`src/rtl/regfile_dumper.sv`:
```
`default_nettype none
// ============================================================================
// Module   : regfile_dumper
// Purpose  : Streams register-file entries FIRST_REG..LAST_REG out over a
//            valid/ready port, substituting R15 (PC+8) for index 15.
// Revision : 1.0
// ============================================================================
module regfile_dumper #(
   parameter int FIRST_REG = 0,
   parameter int LAST_REG  = 15
) (
   input  logic        CLK,
   input  logic        RESET,
   input  logic        START,
   input  logic        ABORT,
   output logic [3:0]  RA,
   input  logic [31:0] RD,
   input  logic [31:0] R15,
   output logic [31:0] DOUT,
   output logic [3:0]  DOUT_IDX,
   output logic        DOUT_VALID,
   input  logic        DOUT_READY,
   output logic        BUSY,
   output logic        DONE
);

   localparam logic [3:0] C_FIRST = 4'(FIRST_REG);
   localparam logic [3:0] C_LAST  = 4'(LAST_REG);

   typedef enum logic [1:0] {
      S_IDLE   = 2'd0,
      S_READ   = 2'd1,
      S_OUT    = 2'd2,
      S_FINISH = 2'd3
   } state_t;

   state_t      r_state;
   state_t      w_state_nxt;
   logic [3:0]  r_idx;
   logic [3:0]  w_idx_nxt;
   logic        w_capture;
   logic [31:0] r_dout;
   logic [3:0]  r_dout_idx;
   logic [31:0] w_rd_sel;

   // The index counter only changes on entry to READ, so it doubles as the
   // registered read address and naturally holds outside READ.
   assign RA       = r_idx;
   assign w_rd_sel = (r_idx == 4'd15) ? R15 : RD;

   always_ff @(posedge CLK) begin
      if (RESET) begin
         r_state    <= S_IDLE;
         r_idx      <= 4'd0;
         r_dout     <= 32'd0;
         r_dout_idx <= 4'd0;
      end else begin
         r_state <= w_state_nxt;
         r_idx   <= w_idx_nxt;
         if (w_capture) begin
            r_dout     <= w_rd_sel;
            r_dout_idx <= r_idx;
         end
      end
   end

   always_comb begin
      w_state_nxt = r_state;
      w_idx_nxt   = r_idx;
      w_capture   = 1'b0;
      case (r_state)
         S_IDLE: begin
            if (START) begin
               w_state_nxt = S_READ;
               w_idx_nxt   = C_FIRST;
            end
         end
         S_READ: begin
            if (ABORT) begin
               w_state_nxt = S_FINISH;
            end else begin
               w_state_nxt = S_OUT;
               w_capture   = 1'b1;
            end
         end
         S_OUT: begin
            // A handshake coinciding with ABORT still counts as delivered.
            if (DOUT_READY) begin
               if (ABORT || (r_idx == C_LAST)) begin
                  w_state_nxt = S_FINISH;
               end else begin
                  w_state_nxt = S_READ;
                  w_idx_nxt   = r_idx + 4'd1;
               end
            end else if (ABORT) begin
               w_state_nxt = S_FINISH;
            end
         end
         S_FINISH: begin
            w_state_nxt = S_IDLE;
         end
         default: begin
            w_state_nxt = S_IDLE;
         end
      endcase
   end

   assign DOUT       = r_dout;
   assign DOUT_IDX   = r_dout_idx;
   assign DOUT_VALID = (r_state == S_OUT);
   assign BUSY       = (r_state != S_IDLE);
   assign DONE       = (r_state == S_FINISH);

endmodule
`default_nettype wire
```
`config.mk`:
```
export PLATFORM = ihp-sg13g2
export DESIGN_NAME = regfile_dumper
export DESIGN_NICKNAME = d
export VERILOG_FILES = /design/src/rtl/regfile_dumper.sv
export SDC_FILE = /design/constraint.sdc
export NUM_CORES = 1
export LEC_CHECK = 0
export ABC_AREA = 1
export BUFFER_PORTS_ARGS = -buffer_cell sg13g2_buf_2
export CORE_ASPECT_RATIO = 0.6
export CORE_MARGIN = 20
export CORE_UTILIZATION = 51
export CTS_CLUSTER_DIAMETER = 150
export DETAILED_ROUTE_END_ITERATION = 16
export HOLD_SLACK_MARGIN = 0.03
export PLACE_DENSITY = 0.87
export SLEW_MARGIN = 20
export SYNTH_ARGS = -nofsm -noshare
export SYNTH_HDL_FRONTEND = slang
export SYNTH_SLANG_ARGS = --single-unit
```
`constraint.sdc`:
```
create_clock -name CLK -period 2.1 [get_ports CLK]
set_input_delay 0.21 -clock CLK [delete_from_list [all_inputs] [get_ports CLK]]
set_output_delay 0.21 -clock CLK [all_outputs]
set_load 0.01 [all_outputs]
```
==> impl_metrics.prom, run 1 <==
# TYPE chip_impl_metric gauge
chip_impl_info{name="outcome",value="finished clean"} 1
chip_impl_info{name="rr_endpoint",value="DOUT[2]"} 1
chip_impl_metric{name="syn-instance-count",unit=""} 242
chip_impl_metric{name="clock_pin_slew_of_the_registers_on_the_worst_case_setup_and_hold_paths",unit="ns"} 0.05
chip_impl_metric{name="synth.distinct_cells",unit=""} 18
chip_impl_metric{name="setup-violations-final",unit=""} 0
chip_impl_metric{name="die-height",unit="µm"} 106
chip_impl_metric{name="wl_per_cell",unit="µm"} 23.5
chip_impl_metric{name="cts-resized-gates",unit=""} 0
chip_impl_metric{name="leakagePower",unit="nW"} 116
chip_impl_metric{name="fmax",unit="MHz"} 710
chip_impl_info{name="synth_top_cells_by_area",value="dfrbpq_1 55%, a21oi_1 18%, o21ai_1 8.7%"} 1
chip_impl_metric{name="antenna_found_initial",unit=""} 0
chip_impl_metric{name="overflow",unit=""} 0
chip_impl_metric{name="vias_per_cell",unit=""} 5.19
chip_impl_info{name="critPathTopFamily",value="buffers and inverters"} 1
chip_impl_metric{name="die_w",unit="µm"} 151
chip_impl_metric{name="ys_seq_area_frac",unit=""} 0.550
chip_impl_metric{name="ys.warnings.count",unit=""} 1
chip_impl_metric{name="metal3WireLength",unit="mm"} 4.88
chip_impl_metric{name="drt-total-wl",unit="mm"} 9.81
chip_impl_metric{name="ys_seq_elements",unit=""} 42
chip_impl_metric{name="regToRegSetupSlack",unit="ns"} 0.69
chip_impl_metric{name="grt.total_usage",unit=""} 0.0837
chip_impl_metric{name="core.rowCount",unit=""} 16
chip_impl_metric{name="required",unit="ns"} 2.21
chip_impl_metric{name="hold_depth",unit=""} 2
chip_impl_metric{name="initial_utilization",unit=""} 0.562
chip_impl_metric{name="io_buffer_count",unit=""} 111
chip_impl_info{name="crit_type",value="flop to flop"} 1
chip_impl_metric{name="grt_max_degree",unit=""} 9
chip_impl_metric{name="design_power_total",unit="mW"} 1.72
chip_impl_metric{name="grt_first_pass_wirelength",unit="mm"} 14.8
chip_impl_info{name="synth_top_flop_cell",value="dfrbpq_1"} 1
chip_impl_metric{name="worstMarginPinSlew",unit="ns"} 0.197
chip_impl_metric{name="num_vias",unit=""} 2163
chip_impl_metric{name="grt_pass1_vias",unit=""} 2372
chip_impl_metric{name="post_synth.cell_area_avg",unit="µm²"} 15.5
chip_impl_metric{name="min_period",unit="ns"} 1.41
chip_impl_metric{name="diodes",unit=""} 0
chip_impl_info{name="min_path_type",value="input port to flop"} 1
chip_impl_info{name="area_leader_netlist",value="dfrbpq_1"} 1
chip_impl_metric{name="critPathArrivalTime",unit="ns"} 1.52
chip_impl_info{name="unrepaired_setup_endpoints_after_global_routing",value="no"} 1
chip_impl_metric{name="first_pass_iters",unit=""} 4
chip_impl_metric{name="crit_path_max_fanout",unit=""} 8
chip_impl_metric{name="netlist_area",unit="µm²"} 3740
chip_impl_metric{name="number_of_tap_instances",unit=""} 0
chip_impl_metric{name="max_fanout_violation_count",unit=""} 0
chip_impl_info{name="cts_tree",value="done"} 1
chip_impl_metric{name="core-area",unit="µm²"} 6650
chip_impl_metric{name="skew",unit="ns"} 0.00555
chip_impl_metric{name="wl_metal2",unit="mm"} 4.76
chip_impl_metric{name="worst_skew_pair.late_latency",unit="ns"} 0.23
chip_impl_metric{name="ff_to_ff_path_depth",unit=""} 9
chip_impl_info{name="worstReg2RegStart",value="RA[1]"} 1
chip_impl_metric{name="crit_buf_inv",unit=""} 4
chip_impl_info{name="worst_min_delay_path_startpoint",value="RESET"} 1
chip_impl_metric{name="gpl.final_weighted_congestion",unit=""} 0.563
chip_impl_metric{name="drtAntennaViolNets",unit=""} 0
chip_impl_metric{name="critPathMaxStageDelay",unit="ns"} 0.23
chip_impl_info{name="start_kind",value="flop"} 1
chip_impl_metric{name="cts.sink_count",unit=""} 42
chip_impl_metric{name="timing.final.max_slew_violations",unit=""} 0
chip_impl_metric{name="floorplan.die_area",unit="µm²"} 16000
chip_impl_metric{name="drc",unit=""} 0
chip_impl_info{name="synth.cells.most_frequent",value="74 x a21oi_1, 43 x nand2_1, 42 x dfrbpq_1"} 1
chip_impl_metric{name="number_of_buffers_added_to_fix_hold_violations_after_cts",unit=""} 0
chip_impl_info{name="clk_root_buffer_cell",value="buf_4"} 1
chip_impl_metric{name="fin_crit_sh",unit=""} 0.670
chip_impl_metric{name="netlist.area_leader.share",unit=""} 0.550
chip_impl_info{name="critical_path.endpoint_type",value="flop"} 1
chip_impl_metric{name="ir_worst_vdd",unit="µV"} 8790
chip_impl_metric{name="fin_cells",unit=""} 417
chip_impl_metric{name="dr_wl_metal4",unit="µm"} 163
chip_impl_info{name="slowest_cell_on_the_critical_path",value="dfrbpq_1"} 1
chip_impl_metric{name="post_route_cells_drive_above_1_share",unit=""} 0.300
chip_impl_metric{name="max_cap_violations",unit=""} 0
chip_impl_metric{name="num_io_pins",unit=""} 112
chip_impl_info{name="critPathMostFrequentCell",value="buf_1"} 1
chip_impl_metric{name="slew_headroom",unit=""} 0.921
chip_impl_metric{name="hold_violations",unit=""} 0
chip_impl_metric{name="htree_levels",unit=""} 3
chip_impl_metric{name="power_density_of_the_placed_cells",unit="nW/µm²"} 328
chip_impl_metric{name="setup_total_negative_slack",unit="ns"} 0
chip_impl_metric{name="dr.first_iter.drc_count",unit=""} 100
chip_impl_metric{name="timing.hold.ws",unit="ns"} 0.127
chip_impl_metric{name="layout-area-overhead-vs-synth",unit="%"} 40.5
chip_impl_metric{name="max-clock-path-buffers",unit=""} 2
chip_impl_metric{name="number_of_buffers_added_by_the_clock_tree_synthesis_step",unit=""} 9
chip_impl_metric{name="fillers",unit=""} 311
chip_impl_info{name="crit_chain",value="nand2_1 > nor2b_2 > nand2_2 > buf_2 > buf_1 > buf_1 > buf_1 > a21oi_1 > a21oi_1"} 1
chip_impl_metric{name="dpl_cells",unit=""} 402
chip_impl_info{name="min_delay_worst_endpoint",value="RA[2]"} 1
chip_impl_metric{name="post-cts-setup-buffers",unit=""} 0
chip_impl_metric{name="final_nets",unit=""} 482
chip_impl_info{name="synth_most_common_cell",value="a21oi_1"} 1
chip_impl_metric{name="hpwl",unit="mm"} 8.24
-- cells in the final DEF, fill, tap and decap left out, types with 3 or more instances in the layout --
master and n:
nor2_1 4, inv_1 17, nand3_1 4, dfrbpq_1 42, buf_1 24, nand2_1 43
buf_2 112, o21ai_1 36, nor3_1 3, tiehi 42, a21oi_1 74, buf_4 9
-- sequential cells by signal, indices dropped and copies added (netlist names) --
register  flops
RA            4
DOUT_IDX      4
DOUT         32
r_state       2
-- routing by layer --
metal	part of all wire	GRT usage
Metal3	0.50	0.149
Metal4	0.017	0
Metal5	0	0
Metal2	0.49	0.190
-- cells by family (layout without fill, tap and decap cells) --
kind of cell	Yosys count	count (layout)	synth area share
flip-flops	42	42	0.550
AO/OA/AOI/OAI	111	111	0.270
AND/OR/NAND/NOR	59	59	0.123
other	1	42	0.00194
buffers and inverters	29	163	0.0548
-- how the worst max path moves through the flow --
stage,start,end,slack (ns),cells after the start
after global routing,RA[1],DOUT[2],0.57,9
final,RA[1],DOUT[2],0.69,9
after CTS,RA[1],DOUT[2],0.71,9
after floorplan,RA[1],DOUT[0],1.20,6
after detailed placement,RA[1],DOUT[2],0.73,9
after global placement,RA[1],DOUT[10],0.81,9
-- cell type report --
cell class                 count  area (µm²)  share of cell area
clock buffer                   9         131              0.0249
clock inverter                 6        32.7             0.00622
inverter                      12        67.1              0.0128
multi-input combinational    170        1470               0.280
sequential                    42        2060               0.392
tie                           42         305              0.0580
timing repair buffer         136        1190               0.227
-- power breakdown --
| group | internal (mW) | switching (mW) |
|---|---|---|
| registers | 1.15 | 0.0203 |
| logic | 0.0894 | 0.108 |
| clock network | 0.166 | 0.186 |
-- stage by stage --
stage	setup WS (ns)	area, µm²	util
floorplan	1.20	4040	-
global placement	0.808	5090	0.766
detailed placement	0.729	5090	0.766
CTS	0.708	5250	0.790
global route	0.566	5250	0.790
finish	0.692	5250	0.790
Note: power is estimated with default switching activity, not from simulation.
==> run 2, diff against run 1 <==
- ABC_AREA: 1 -> 0
- CORE_UTILIZATION: 51 -> 49
- PLACE_DENSITY: 0.87 -> 0.82
- clock period: 2.1 -> 1.4 ns (I/O delays scaled with it)
==> run 2 against run 1 <==
Routed wire length is 0.40% lower. Non-clock buffer count is 2 lower. Clock power is 51% higher. Design area is 4.2% higher. Synthesized cell count is 1.2% lower. Power is 51% higher. Final cell count is 0.96% lower. Critical path depth is 3 lower. Critical path type unchanged. Largest cell class unchanged. Largest power group unchanged. Highest routed layer unchanged.
==> impl_metrics.prom, run 2 <==
# TYPE chip_impl_metric gauge
chip_impl_info{name="outcome",value="finished clean"} 1
chip_impl_info{name="rr_endpoint",value="DOUT[24]"} 1
chip_impl_metric{name="post-route-cell-area",unit="µm²"} 5470
chip_impl_metric{name="max_cap_violations",unit=""} 0
chip_impl_metric{name="ys_seq_elements",unit=""} 42
chip_impl_metric{name="ff_to_ff_path_depth",unit=""} 6
chip_impl_metric{name="vias_per_cell",unit=""} 4.98
chip_impl_metric{name="power_density_of_the_placed_cells",unit="nW/µm²"} 476
chip_impl_metric{name="wl_per_cell",unit="µm"} 23.7
chip_impl_info{name="synth_most_common_cell",value="nor2_1"} 1
chip_impl_metric{name="drc",unit=""} 0
chip_impl_metric{name="timing.hold.ws",unit="ns"} 0.179
chip_impl_metric{name="largest_register_ffs",unit=""} 32
chip_impl_metric{name="slew_headroom",unit=""} 0.904
chip_impl_metric{name="regToRegSetupSlack",unit="ns"} 0.17
chip_impl_metric{name="antenna_found_initial",unit=""} 0
chip_impl_metric{name="synth.distinct_cells",unit=""} 21
chip_impl_info{name="setup.worst_path.start",value="r_state[0]"} 1
chip_impl_info{name="critPathMostFrequentCell",value="buf_1"} 1
chip_impl_metric{name="max-clock-path-buffers",unit=""} 2
chip_impl_metric{name="cts-resized-gates",unit=""} 0
chip_impl_metric{name="final_nets",unit=""} 478
chip_impl_metric{name="ir_worst_vdd",unit="µV"} 7930
chip_impl_info{name="synth.cells.most_frequent",value="67 x nor2_1, 42 x dfrbpq_1, 36 x o21ai_1"} 1
chip_impl_info{name="crit_type",value="flop to flop"} 1
chip_impl_metric{name="fin_crit_sh",unit=""} 0.876
chip_impl_metric{name="dp_slack",unit="ns"} 0.189
chip_impl_metric{name="post_synth.cell_area_avg",unit="µm²"} 17.0
chip_impl_metric{name="grt_first_pass_wirelength",unit="mm"} 14.5
chip_impl_metric{name="max_fanout_violation_count",unit=""} 0
chip_impl_metric{name="drt-total-wl",unit="mm"} 9.77
chip_impl_metric{name="die-height",unit="µm"} 111
chip_impl_metric{name="postLayoutSetupSlackWorst",unit="ns"} 0.173
chip_impl_metric{name="critPathMaxStageDelay",unit="ns"} 0.25
chip_impl_metric{name="number_of_tap_instances",unit=""} 0
chip_impl_metric{name="number_of_buffers_added_to_fix_hold_violations_after_cts",unit=""} 0
chip_impl_info{name="mostFrequentLayoutCell",value="buf_2"} 1
chip_impl_metric{name="syn-instance-count",unit=""} 239
chip_impl_metric{name="hpwl",unit="mm"} 8.09
chip_impl_metric{name="skew",unit="ns"} 0.00881
chip_impl_info{name="destination_of_the_critical_timing_path",value="DOUT[24]"} 1
chip_impl_metric{name="io_buffer_count",unit=""} 111
chip_impl_metric{name="htree_levels",unit=""} 3
chip_impl_metric{name="drtAntennaViolNets",unit=""} 0
chip_impl_metric{name="die_w",unit="µm"} 158
chip_impl_metric{name="setup_total_negative_slack",unit="ns"} 0
chip_impl_metric{name="worstMarginPinSlew",unit="ns"} 0.242
chip_impl_metric{name="required",unit="ns"} 1.50
chip_impl_metric{name="placedInstanceArea",unit="µm²"} 5310
chip_impl_metric{name="timing.final.max_slew_violations",unit=""} 0
chip_impl_info{name="critical_path.endpoint_type",value="flop"} 1
chip_impl_metric{name="first_pass_iters",unit=""} 4
chip_impl_metric{name="cts.sink_count",unit=""} 42
chip_impl_metric{name="hold_depth",unit=""} 4
chip_impl_info{name="worstReg2RegStart",value="r_state[0]"} 1
chip_impl_metric{name="grt.total_usage",unit=""} 0.0755
chip_impl_metric{name="path_depth",unit=""} 6
chip_impl_metric{name="floorplan.die_area",unit="µm²"} 17400
chip_impl_metric{name="initial_utilization",unit=""} 0.541
chip_impl_metric{name="crit_path_max_fanout",unit=""} 8
chip_impl_metric{name="grt_pass1_vias",unit=""} 2182
chip_impl_info{name="slowest_cell_on_the_critical_path",value="dfrbpq_1"} 1
chip_impl_info{name="most-common-layout-cells",value="112 x buf_2, 67 x nor2_1, 42 x dfrbpq_1, 42 x tiehi, 36 x o21ai_1"} 1
chip_impl_metric{name="post_route_cells_drive_above_1_share",unit=""} 0.295
chip_impl_metric{name="hold_violations",unit=""} 0
chip_impl_metric{name="layout-area-overhead-vs-synth",unit="%"} 34.4
chip_impl_info{name="synth_top_cells_by_area",value="dfrbpq_1 51%, mux2_1 14%, nor2_1 12%"} 1
chip_impl_metric{name="overflow",unit=""} 0
chip_impl_metric{name="fillers",unit=""} 364
chip_impl_metric{name="core-area",unit="µm²"} 7530
chip_impl_metric{name="fmax",unit="MHz"} 815
chip_impl_metric{name="grt_max_degree",unit=""} 9
chip_impl_metric{name="critPathArrivalTime",unit="ns"} 1.33
chip_impl_info{name="cts_tree",value="done"} 1
chip_impl_metric{name="num_io_pins",unit=""} 112
chip_impl_metric{name="leakagePower",unit="nW"} 159
chip_impl_metric{name="fin_cells",unit=""} 413
chip_impl_info{name="area_leader_netlist",value="dfrbpq_1"} 1
chip_impl_metric{name="dpl_cells",unit=""} 398
chip_impl_metric{name="design_power_total",unit="mW"} 2.60
chip_impl_metric{name="ys_seq_area_frac",unit=""} 0.505
chip_impl_info{name="start_kind",value="flop"} 1
chip_impl_metric{name="setup-violations-final",unit=""} 0
chip_impl_info{name="unrepaired_setup_endpoints_after_global_routing",value="no"} 1
chip_impl_metric{name="diodes",unit=""} 0
chip_impl_metric{name="number_of_buffers_added_by_the_clock_tree_synthesis_step",unit=""} 9
chip_impl_metric{name="clock_pin_slew_of_the_registers_on_the_worst_case_setup_and_hold_paths",unit="ns"} 0.04
chip_impl_metric{name="post-cts-setup-buffers",unit=""} 0
chip_impl_metric{name="core.rowCount",unit=""} 17
chip_impl_metric{name="min_period",unit="ns"} 1.23
chip_impl_metric{name="netlist_area",unit="µm²"} 4070
chip_impl_metric{name="ys.warnings.count",unit=""} 1
chip_impl_metric{name="final_core_area_utilization",unit=""} 0.727
chip_impl_metric{name="num_vias",unit=""} 2056
chip_impl_info{name="clk_root_buffer_cell",value="buf_4"} 1
chip_impl_metric{name="crit_buf_inv",unit=""} 2
chip_impl_info{name="synth_top_flop_cell",value="dfrbpq_1"} 1
chip_impl_metric{name="netlist.area_leader.share",unit=""} 0.505
chip_impl_info{name="critPathTopFamily",value="buffers and inverters"} 1
chip_impl_metric{name="worst_skew_pair.late_latency",unit="ns"} 0.23
chip_impl_info{name="crit_chain",value="nor2b_2 > nor2b_1 > buf_1 > buf_1 > o21ai_1 > nor2_1"} 1
chip_impl_metric{name="gpl.final_weighted_congestion",unit=""} 0.591
chip_impl_metric{name="dr.first_iter.drc_count",unit=""} 93
chip_impl_info{name="min_path_type",value="input port to flop"} 1
run 2: routing by layer:
layer   wire length, µm  track usage  vias up
Metal1                -            -     1131
Metal2             4760        0.164      914
Metal3             4930        0.140       11
Metal4               76            0        0
Metal5                0            0        -
run 2: layout make-up:
| cell class | count | area, µm² | area share |
|---|---|---|---|
| clock buffers | 9 | 131 | 0.0239 |
| repair buffers | 134 | 1180 | 0.215 |
| tie cells | 42 | 305 | 0.0557 |
| inverters | 6 | 32.7 | 0.00597 |
| flip-flops and latches | 42 | 2060 | 0.376 |
| clock inverters | 6 | 32.7 | 0.00597 |
| multi-input cells | 174 | 1740 | 0.318 |
run 2: worst min-delay path, cell delays in order:
cell and delay [ns]:
buf_2 0.06, nor2_1 0.07, nor3_1 0.04, and2_1 0.06
run 2: worst min-delay path by stage:
stage	slack, ns	startpoint	endpoint
after floorplan	0.30	DOUT_IDX[0]	DOUT_IDX[0]
after global placement	0.29	DOUT_IDX[1]	DOUT_IDX[1]
after detailed placement	0.29	DOUT_IDX[1]	DOUT_IDX[1]
after CTS	0.16	START	r_state[0]
after global routing	0.17	RD[7]	DOUT[7]
final	0.18	START	r_state[0]
run 2: cells by family after synthesis:
kind of cell | synth area share
compound gates | 0.101
buf+inv | 0.0660
flops | 0.505
mux | 0.143
other cells | 0.00178
simple gates | 0.184
run 2: report_power, final:
| group | internal (mW) | total (mW) | switching [mW] |
|---|---|---|---|
| sequential | 1.72 | 1.75 | 0.0299 |
| combinational | 0.157 | 0.321 | 0.164 |
| clock | 0.249 | 0.531 | 0.282 |
==> run 3, diff against run 2 <==
- CORE_MARGIN: 20 -> 22
==> run 3 against run 2 <==
Sequential share of layout area down 0.11 points. Highest routed layer unchanged. Worst setup slack improved by 0.032 ns. Combinational power about the same. First-iteration DRC count shrank 32%. Critical endpoint is now DOUT[16]. Sequential cell count stayed put. Global-route usage decreased by 0.15 points.
==> impl_metrics.prom, run 3 (synthesis results as in run 2) <==
# TYPE chip_impl_metric gauge
chip_impl_info{name="outcome",value="finished clean"} 1
chip_impl_metric{name="number_of_buffers_added_to_fix_hold_violations_after_cts",unit=""} 0
chip_impl_metric{name="floorplan.die_area",unit="µm²"} 18500
chip_impl_metric{name="die_w",unit="µm"} 162
chip_impl_metric{name="required",unit="ns"} 1.51
chip_impl_metric{name="gpl.final_weighted_congestion",unit=""} 0.578
chip_impl_metric{name="slew_headroom",unit=""} 0.901
chip_impl_metric{name="num_io_pins",unit=""} 112
chip_impl_metric{name="post-route-cell-area",unit="µm²"} 5490
chip_impl_metric{name="setup_total_negative_slack",unit="ns"} 0
chip_impl_metric{name="clock_pin_slew_of_the_registers_on_the_worst_case_setup_and_hold_paths",unit="ns"} 0.04
chip_impl_metric{name="skew",unit="ns"} 0.00481
chip_impl_metric{name="placedInstanceArea",unit="µm²"} 5330
chip_impl_info{name="mostFrequentLayoutCell",value="buf_2"} 1
chip_impl_metric{name="min_period",unit="ns"} 1.20
chip_impl_metric{name="storage_cell_area",unit="µm²"} 2060
chip_impl_metric{name="post_route_cells_drive_above_1_share",unit=""} 0.303
chip_impl_info{name="unrepaired_setup_endpoints_after_global_routing",value="no"} 1
chip_impl_metric{name="crit_path_max_fanout",unit=""} 8
chip_impl_metric{name="dr.first_iter.drc_count",unit=""} 63
chip_impl_metric{name="cts-resized-gates",unit=""} 0
chip_impl_metric{name="vias_per_cell",unit=""} 4.94
chip_impl_metric{name="critPathMaxStageDelay",unit="ns"} 0.24
chip_impl_metric{name="die-height",unit="µm"} 115
chip_impl_metric{name="setup-violations-final",unit=""} 0
chip_impl_metric{name="first_pass_iters",unit=""} 4
chip_impl_metric{name="critPathArrivalTime",unit="ns"} 1.30
chip_impl_metric{name="largest_register_ffs",unit=""} 32
chip_impl_metric{name="grt.total_usage",unit=""} 0.0740
chip_impl_metric{name="worstMarginPinSlew",unit="ns"} 0.248
chip_impl_metric{name="layout-area-overhead-vs-synth",unit="%"} 34.8
chip_impl_metric{name="grt_pass1_vias",unit=""} 2251
chip_impl_info{name="cts_tree",value="done"} 1
chip_impl_metric{name="fin_crit_sh",unit=""} 0.854
chip_impl_metric{name="worst_skew_pair.late_latency",unit="ns"} 0.23
chip_impl_metric{name="max-clock-path-buffers",unit=""} 2
chip_impl_metric{name="fillers",unit=""} 412
chip_impl_metric{name="overflow",unit=""} 0
chip_impl_metric{name="drc",unit=""} 0
chip_impl_metric{name="number_of_buffers_added_by_the_clock_tree_synthesis_step",unit=""} 9
chip_impl_metric{name="postLayoutSetupSlackWorst",unit="ns"} 0.205
chip_impl_info{name="min_path_type",value="input port to flop"} 1
chip_impl_metric{name="initial_utilization",unit=""} 0.509
chip_impl_metric{name="dp_slack",unit="ns"} 0.238
chip_impl_metric{name="wl_per_cell",unit="µm"} 23.7
chip_impl_info{name="clk_root_buffer_cell",value="buf_4"} 1
chip_impl_metric{name="io_buffer_count",unit=""} 111
chip_impl_metric{name="max_fanout_violation_count",unit=""} 0
chip_impl_metric{name="grt_first_pass_wirelength",unit="mm"} 14.8
chip_impl_metric{name="ir_worst_vdd",unit="µV"} 5150
chip_impl_metric{name="core-area",unit="µm²"} 8000
chip_impl_metric{name="number_of_tap_instances",unit=""} 0
chip_impl_metric{name="num_vias",unit=""} 2040
chip_impl_metric{name="diodes",unit=""} 0
chip_impl_metric{name="post-cts-setup-buffers",unit=""} 0
chip_impl_info{name="crit_type",value="flop to flop"} 1
chip_impl_metric{name="regToRegSetupSlack",unit="ns"} 0.20
chip_impl_metric{name="timing.final.max_slew_violations",unit=""} 0
chip_impl_metric{name="hpwl",unit="mm"} 8.27
chip_impl_metric{name="multi_input_area",unit="µm²"} 1740
chip_impl_info{name="slowest_cell_on_the_critical_path",value="dfrbpq_1"} 1
chip_impl_metric{name="cts.sink_count",unit=""} 42
chip_impl_info{name="crit_chain",value="nand4_1 > buf_1 > buf_1 > mux2_1 > nor2_1 > nor2_1"} 1
chip_impl_metric{name="htree_levels",unit=""} 3
chip_impl_metric{name="power_density_of_the_placed_cells",unit="nW/µm²"} 473
chip_impl_metric{name="antenna_found_initial",unit=""} 0
chip_impl_metric{name="grt_max_degree",unit=""} 9
chip_impl_metric{name="max_cap_violations",unit=""} 0
chip_impl_metric{name="final_nets",unit=""} 478
chip_impl_metric{name="fmax",unit="MHz"} 837
chip_impl_metric{name="core.rowCount",unit=""} 18
chip_impl_info{name="most-common-layout-cells",value="113 x buf_2, 67 x nor2_1, 42 x dfrbpq_1, 42 x tiehi, 36 x o21ai_1"} 1
chip_impl_info{name="critical_path.endpoint_type",value="flop"} 1
chip_impl_metric{name="hold_violations",unit=""} 0
chip_impl_info{name="start_kind",value="flop"} 1
chip_impl_metric{name="leakagePower",unit="nW"} 187
chip_impl_metric{name="drtAntennaViolNets",unit=""} 0
chip_impl_metric{name="drt-total-wl",unit="mm"} 9.79
[run 3: critical path: cells and delay by family (launching register included)]
| family | cells | cell delay (ns) |
|---|---|---|
| buffers and inverters | 2 | 0.37 |
| AND/OR/NAND/NOR | 3 | 0.27 |
| flip-flops | 1 | 0.24 |
| multiplexers | 1 | 0.18 |
[run 3: final timing paths]
kind | cells after the start | to | start
setup / recovery | 6 | DOUT[16] | RA[0]
hold / removal | 4 | r_state[0] | START
setup reg to reg | 6 | DOUT[16] | RA[0]
hold reg to reg | 2 | DOUT_IDX[2] | DOUT_IDX[2]
[run 3: where the power goes]
group	switching, mW	internal (mW)	total (mW)
registers	0.0290	1.72	1.75
logic	0.164	0.159	0.323
clock network	0.273	0.249	0.522
total	0.465	2.13	2.60
[run 3: area by class of cell]
class,count,share of cell area
Clock buffer,9,0.0238
Clock inverter,6,0.00595
Timing Repair Buffer,134,0.217
Multi-Input combinational cell,174,0.317
Inverter,6,0.00595
Tie cell,42,0.0555
Sequential cell,42,0.375
[run 3: layer usage]
metal   GRT usage  up-vias  wire length, µm
Metal1          -     1132                -
Metal2      0.172      889             4810
Metal5          0        -                0
Metal3      0.130       19             4920
Metal4          0        0               61
[run 3: through the flow]
step	power (mW)	utilization	hold WS [ns]	cells
2_1_floorplan	1.94	-	0.300	280
3_3_place_gp	2.09	0.666	0.289	398
3_5_place_dp	2.09	0.666	0.294	398
4_1_cts	2.62	0.686	0.159	413
5_1_grt	2.70	0.686	0.170	413
6_report	2.60	0.686	0.169	413
